$ cat config.mk
export PLATFORM = ihp-sg13g2
export DESIGN_NAME = encoder3_seq
export DESIGN_NICKNAME = d
export VERILOG_FILES = /design/src/rtl/encoder3_seq.sv
export SDC_FILE = /design/constraint.sdc
export NUM_CORES = 1
export LEC_CHECK = 0
export BUFFER_PORTS_ARGS = -buffer_cell sg13g2_buf_2
export CAP_MARGIN = 10
export CORE_AREA = 18 18 81 84
export CTS_CLUSTER_DIAMETER = 100
export DETAILED_ROUTE_END_ITERATION = 16
export DIE_AREA = 0 0 99 102
export GPL_ROUTABILITY_DRIVEN = 0
export PLACE_DENSITY = 0.62
export SLEW_MARGIN = 15
export SYNTH_ARGS = -nofsm -noshare
export SYNTH_HDL_FRONTEND = slang
export SYNTH_SLANG_ARGS = --single-unit
$ cat constraint.sdc
create_clock -name CLK -period 1.8 [get_ports CLK]
set_clock_uncertainty 0.2 [all_clocks]
set_input_delay 0.27 -clock CLK [delete_from_list [all_inputs] [get_ports CLK]]
set_output_delay 0.27 -clock CLK [all_outputs]
set_load 0.01 [all_outputs]
$ cat src/rtl/encoder3_seq.sv
// Sequential priority encoder: emits one 3-bit code beat per set bit of each
// accepted 8-bit word, scanning from LSB or MSB, with a single beat for zero words.
module encoder3_seq #(
    parameter bit LSB_FIRST = 1'b1
) (
    input  logic       CLK,
    input  logic       RST_N,
    input  logic       IN_VALID,
    output logic       IN_READY,
    input  logic [7:0] IN_DATA,
    output logic       OUT_VALID,
    input  logic       OUT_READY,
    output logic [2:0] OUT_CODE,
    output logic       OUT_LAST,
    output logic       OUT_ZERO
);

    typedef enum logic {
        IDLE = 1'b0,
        EMIT = 1'b1
    } state_t;

    state_t     state, state_next;
    logic [7:0] pending, pending_next;
    logic       zero_q, zero_next;
    logic [2:0] sel_code;
    logic       one_hot;
    logic       accept;
    logic       handshake;

    always_ff @(posedge CLK or negedge RST_N) begin
        if (!RST_N) begin
            state    <= IDLE;
            pending  <= '0;
            zero_q   <= 1'b0;
            IN_READY <= 1'b0;
        end else begin
            state    <= state_next;
            pending  <= pending_next;
            zero_q   <= zero_next;
            IN_READY <= (state_next == IDLE);
        end
    end

    // Later loop iterations overwrite earlier ones, so the scan order picks the
    // winning bit: descending loop leaves the lowest set bit, ascending the highest.
    always_comb begin
        sel_code = '0;
        if (LSB_FIRST) begin
            for (int unsigned i = 8; i > 0; i--) begin
                if (pending[i-1]) sel_code = 3'(i - 1);
            end
        end else begin
            for (int unsigned i = 0; i < 8; i++) begin
                if (pending[i]) sel_code = 3'(i);
            end
        end
    end

    assign one_hot   = (pending != '0) && ((pending & (pending - 8'd1)) == '0);
    assign OUT_VALID = (state == EMIT);
    assign accept    = (state == IDLE) && IN_READY && IN_VALID;
    assign handshake = OUT_VALID && OUT_READY;

    always_comb begin
        OUT_CODE = '0;
        OUT_LAST = 1'b0;
        OUT_ZERO = 1'b0;
        if (OUT_VALID) begin
            OUT_CODE = zero_q ? 3'd0 : sel_code;
            OUT_LAST = zero_q | one_hot;
            OUT_ZERO = zero_q;
        end
    end

    always_comb begin
        state_next   = state;
        pending_next = pending;
        zero_next    = zero_q;
        case (state)
            IDLE: begin
                if (accept) begin
                    state_next   = EMIT;
                    pending_next = IN_DATA;
                    zero_next    = (IN_DATA == '0);
                end
            end
            EMIT: begin
                if (handshake) begin
                    pending_next = pending & ~(8'd1 << sel_code);
                    if (OUT_LAST) begin
                        state_next   = IDLE;
                        pending_next = '0;
                        zero_next    = 1'b0;
                    end
                end
            end
            default: state_next = IDLE;
        endcase
    end

endmodule

==> Yosys cells after proc, flatten, opt, wreduce, memory -nomap -nowiden <==
Cells that the tools add are included.
{ "word_totals": {"register_bits": 11, "in_bits": 12, "out_inout_bits": 7, "wordCells": 48} }
{ "op_classes": {"add_sub_neg": 1, "eq_ne": 3, "shifts": 1, "muxes": 24, "n_bitwise": 6, "n_reduce_logical": 9} }
{ "ops": {"columns": ["op", "n"], "rows": [
  ["$mux 3", 10],
  ["$mux 8", 3],
  ["$and 8x8->8", 2],
  ["$logic_not 8->1", 2],
  ["$pmux 8 s2", 1],
  ["$mux 1", 8],
  ["$not 8->8", 1],
  ["$reduce_bool 8->1", 1],
  ["$shl 1x3->8 const A", 1],
  ["$sub 8x1->8 const B", 1],
  ["$logic_and 1x1->1", 4],
  ["$ne 2x2->1 const B", 2],
  ["$pmux 1 s2", 2],
  ["$reduce_and 3->1", 1],
  ["$ne 2x1->1 const B", 1],
  ["$not 1->1", 2],
  ["$reduce_and 2->1", 1],
  ["$or 1x1->1", 1]
]} }

==> Longest topological paths before layout <==
{ "depth": {"ltp_word": 14, "ltp_mapped": 6, "mapped_depth_nobuf": 5} }

==> Least setup slack after synthesis <==
OpenSTA, ideal clock, no wires.
{ "synth_timing": {"path_type": "register to output", "start": "reg pending[2]", "end": "out OUT_LAST", "arrival_ns": 0.891, "required_ns": 1.330, "slack_ns": 0.439, "path_stages_with_launch": 7, "path_buffers": 1, "path_cell_list": "dfrbpq_1 or4_1 buf_4 nor4_1 a21oi_1 o21ai_1 and2_1"} }
{ "synth_between": {"elab_chain_cells": 6, "elab_cells_between_ends": 7, "classes_between": "add/sub (1); mux (1); bitwise (2); reduce/logical (3)"} }
{ "synth_lines": {"columns": ["element", "line_no", "text"], "rows": [
  ["start: declaration", "24", "logic [7:0] pending, pending_next;"],
  ["start signal: assignment", "39", "pending <= pending_next;"],
  ["$sub 8x1->8", "60", "assign one_hot = (pending != '0) && ((pending & (pending - 8'd1)) == '0);"],
  ["$and 8x8->8", "60", null],
  ["$logic_not 8->1", "60", null],
  ["$logic_and 1x1->1 *", "60", null],
  ["$or 1x1->1 *", "71", "OUT_LAST = zero_q | one_hot;"],
  ["$mux 1 *", "69", "if (OUT_VALID) begin"],
  ["end: declaration", "14", "output logic OUT_LAST,"]
]} }
Mark *: on every way between the ends. The rest lies on a longest branch, timed or not.

==> Final worst setup path <==
{ "layout_timing": {"start": "reg pending[0]", "end": "out OUT_LAST"} }
The elaborated chain is that of the path after synthesis.

==> impl_results.html <==
<table>
<tr><th>Metric</th><th>Value</th></tr>
<tr><th colspan="2">Clocking</th></tr>
<tr><td>H-tree level count</td><td>1</td></tr>
<tr><td>Clock Latency Late Sink</td><td>0.17 ns</td></tr>
<tr><td>TritonCTS clock tree</td><td>built</td></tr>
<tr><td>CTS buffer count</td><td>3</td></tr>
<tr><td>Buffer type at the clock tree root</td><td>buf_2</td></tr>
<tr><td>Clock-pin transition on the worst setup and hold timing paths</td><td>0.06 ns</td></tr>
<tr><td>Maximum number of buffers from clock root to sink</td><td>2</td></tr>
<tr><td>Number of clock sinks seen by CTS</td><td>11</td></tr>
<tr><th colspan="2">Yosys</th></tr>
<tr><td>Syn nets</td><td>112</td></tr>
<tr><td>Most used standard cell by instance count after synthesis</td><td>o21ai_1</td></tr>
<tr><td>Flip-flop and latch count after synthesis</td><td>11</td></tr>
<tr><td>Top flip-flop cell by instance count after synthesis</td><td>dfrbpq_1</td></tr>
<tr><td>Largest cells by area after synthesis</td><td>dfrbpq_1, o21ai_1, nor2_1, a21oi_1, a22oi_1</td></tr>
<tr><td>Post-Synthesis Mean Instance Area</td><td>13.2 um2</td></tr>
<tr><td>Synth cell count leaders</td><td>o21ai_1, nor2_1, dfrbpq_1</td></tr>
<tr><td>Netlist area before placement</td><td>0.00132 mm2</td></tr>
<tr><td>Yosys warns</td><td>1</td></tr>
<tr><td>Post-synthesis cell type count</td><td>21</td></tr>
<tr><td>Seq/Total Area, Yosys</td><td>0.407</td></tr>
<tr><td>Leading area contributor after synthesis</td><td>dfrbpq_1</td></tr>
<tr><td>Post-Synthesis Cells</td><td>100</td></tr>
<tr><td>Fraction of post-synthesis cell area in the top cell type by area</td><td>0.407</td></tr>
<tr><th colspan="2">Detailed routing</th></tr>
<tr><td>Post-DRT Antenna Nets</td><td>0</td></tr>
<tr><td>Average wire length per cell after detail routing</td><td>23.1 um</td></tr>
<tr><td>Count of TritonRoute iterations in the first routing pass</td><td>4</td></tr>
<tr><td>Vias per cell</td><td>6.15</td></tr>
<tr><td>Total number of vias</td><td>763</td></tr>
<tr><td>Total routed wire length on the Metal2 layer</td><td>1460 um</td></tr>
<tr><td>Routed wire length</td><td>2870 um</td></tr>
<tr><td>Metal3 Wirelength</td><td>1220 um</td></tr>
<tr><td>Metal4 wirelength from detailed routing</td><td>193 um</td></tr>
<tr><td>Initial detailed-routing violation count</td><td>50</td></tr>
<tr><td>Number of design rule violations left after detail routing</td><td>0</td></tr>
<tr><th colspan="2">Timing</th></tr>
<tr><td>Highest clock rate</td><td>0.593 GHz</td></tr>
<tr><td>Hold slack</td><td>0.0821 ns</td></tr>
<tr><td>Setup-failing EPs final</td><td>0</td></tr>
<tr><td>Ratio of final minimum period to clock period</td><td>0.936</td></tr>
<tr><td>Final Max Slew Viols</td><td>0</td></tr>
<tr><td>Final hold violation count</td><td>0</td></tr>
<tr><td>Post-layout min period</td><td>1.69 ns</td></tr>
<tr><td>Worst-Margin Slew</td><td>0.302 ns</td></tr>
<tr><td>Number of max-fanout violations in the final report</td><td>0</td></tr>
<tr><td>Relative slew margins</td><td>0.880</td></tr>
<tr><th colspan="2">Worst setup path</th></tr>
<tr><td>Element type at the critical path end</td><td>primary output</td></tr>
<tr><td>Data arrival, critical path</td><td>1.22 ns</td></tr>
<tr><td>Critical path startpoint category</td><td>flip-flop</td></tr>
<tr><td>Required time at the worst-slack endpoint</td><td>1.33 ns</td></tr>
<tr><td>Peak fanout along the critical path</td><td>8</td></tr>
<tr><td>Class of the most critical setup path</td><td>flip-flop to primary output</td></tr>
<tr><th colspan="2">Finish</th></tr>
<tr><td>Share of layout cells above drive strength 1</td><td>0.226</td></tr>
<tr><td>Net count, final</td><td>137</td></tr>
<tr><td># fillers</td><td>273</td></tr>
<tr><td>Post-Layout Inst Area</td><td>0.00153 mm2</td></tr>
<tr><td>Diode count</td><td>0</td></tr>
<tr><td>Area growth from synthesis to final layout</td><td>15.8%</td></tr>
<tr><th colspan="2">Global route</th></tr>
<tr><td>Initial antenna violation count</td><td>0</td></tr>
<tr><td>Largest net degree at the start of global routing</td><td>9</td></tr>
<tr><td>Total routing usage reported by global routing</td><td>0.0436</td></tr>
<tr><td>Total gr overflow</td><td>0</td></tr>
<tr><td>Number of global-route vias before repair</td><td>786</td></tr>
<tr><td>First-pass GRT wire length</td><td>4770 um</td></tr>
<tr><th colspan="2">Pwr</th></tr>
<tr><td>Power density over the cells</td><td>862 mW/mm2</td></tr>
<tr><td>Peak VDD IR</td><td>5.41 mV</td></tr>
<tr><td>Leakage dissipation</td><td>159 nW</td></tr>
<tr><th colspan="2">Floorplanning</th></tr>
<tr><td>Initial standard-cell utilization of the core</td><td>0.330</td></tr>
<tr><td>Num ports</td><td>19</td></tr>
<tr><td>Vertical extent of the die</td><td>102 um</td></tr>
<tr><td>Area of the die</td><td>0.0101 mm2</td></tr>
<tr><td>Floorplan row count</td><td>17</td></tr>
<tr><td>DIE WIDTH</td><td>99 um</td></tr>
<tr><td>CORE AREA</td><td>0.00401 mm2</td></tr>
<tr><td>Number of tap instances</td><td>0</td></tr>
<tr><th colspan="2">Place</th></tr>
<tr><td>Number of buffers inserted by port buffering</td><td>18</td></tr>
<tr><td>Placed instance area</td><td>0.00147 mm2</td></tr>
<tr><td>Detailed Place HPWL</td><td>2280 um</td></tr>
<tr><th colspan="2">Hold path</th></tr>
<tr><td>HP Class</td><td>input port to flip-flop</td></tr>
<tr><th colspan="2">Outcome</th></tr>
<tr><td>Status</td><td>complete, no violations</td></tr>
<tr><th colspan="2">Flow run</th></tr>
<tr><td>Max capacitance violation total</td><td>0</td></tr>
</table>
through the flow:
step	TNS [ns]	setup slack (ns)	total power, W	utilization	cells
3_5_place_dp	0	0.284	0.00120	0.366	117
6_report	0	0.115	0.00132	0.382	124
2_1_floorplan	0	0.439	0.00102	-	100
3_3_place_gp	0	0.300	0.00120	0.366	117
4_1_cts	0	0.0785	0.00128	0.374	121
5_1_grt	-0.0181	-0.0181	0.00145	0.382	124
worst paths after layout:
kind                                         from                     end  slack, ns  cells after the start
min in group asynchronous                   RST_N     OUT_VALID$_DFF_PN0_       0.12                      1
max reg2reg                pending[0]$_DFFE_PN0P_      IN_READY$_DFF_PN0_       0.34                      5
min reg2reg                pending[2]$_DFFE_PN0P_  pending[2]$_DFFE_PN0P_       0.16                      2
max                        pending[0]$_DFFE_PN0P_                OUT_LAST       0.11                      6
max in group asynchronous                   RST_N  pending[1]$_DFFE_PN0P_       1.04                      2
min                                    IN_DATA[0]  pending[0]$_DFFE_PN0P_       0.08                      3
repair_timing:
item,in CTS,in global routing
resized for setup,0,4
hold buffers,0,0
setup buffers,0,3
endpoints found under the setup margin,0,1
logic make-up (layout without fill, tap and decap cells):
group                  count (synthesis)  after routing  synth area share
AO/OA/AOI/OAI                         31             31             0.227
AND/OR/NAND/NOR                       45             45             0.296
flip-flops                            11             11             0.407
buffers and inverters                 13             37            0.0699
state kept, by name, summed over array words and instances, names as in the netlist:
register	cells
pending	8
IN_READY	1
OUT_VALID	1
zero_q	1
final cells by class:
type | instances | area (um2) | area share
Clock buffer | 3 | 27.2 | 0.0178
Sequential cell | 11 | 543 | 0.354
Multi-Input combinational cell | 76 | 700 | 0.457
Timing Repair Buffer | 24 | 209 | 0.136
Inverter | 9 | 49.0 | 0.0320
Clock inverter | 1 | 5.44 | 0.00355
routing by layer:
| metal | part of all wire | up-vias | global-route usage |
|---|---|---|---|
| Metal2 | 0.51 | 334 | 0.116 |
| Metal1 | - | 403 | - |
| Metal3 | 0.42 | 26 | 0.0635 |
| Metal5 | 0 | - | 0 |
| Metal4 | 0.067 | 0 | 0 |
power breakdown:
group | total [W] | switching, W | internal [W]
Combinational | 0.000693 | 0.000386 | 0.000307
Clock | 0.0000873 | 0.0000521 | 0.0000350
Sequential | 0.000541 | 0.0000785 | 0.000462
layout by cell type (no fill, tap or decap):
| cell | n |
|---|---|
| nand4_1 | 1 |
| buf_2 | 22 |
| nor4_1 | 3 |
| or2_2 | 3 |
| nand2b_1 | 2 |
| dfrbpq_1 | 9 |
| nor2b_1 | 2 |
| or4_1 | 1 |
| or3_1 | 1 |
| nor3_1 | 5 |
| buf_1 | 5 |
| a22oi_1 | 6 |
| a221oi_1 | 1 |
| nand2_1 | 8 |
| a21oi_2 | 1 |
| o21ai_1 | 14 |
| nor2_1 | 12 |
| and2_1 | 5 |
| a21oi_1 | 8 |
| inv_1 | 10 |
| or2_1 | 2 |
| a21o_1 | 1 |
| dfrbpq_2 | 2 |
worst max-delay path: stages, from the launching register on:
cell,delay (ns)
dfrbpq_2,0.23
or4_1,0.29
nor4_1,0.18
a21oi_2,0.08
o21ai_1,0.10
and2_1,0.10
buf_2,0.08
(Power assumes the default switching activity.)
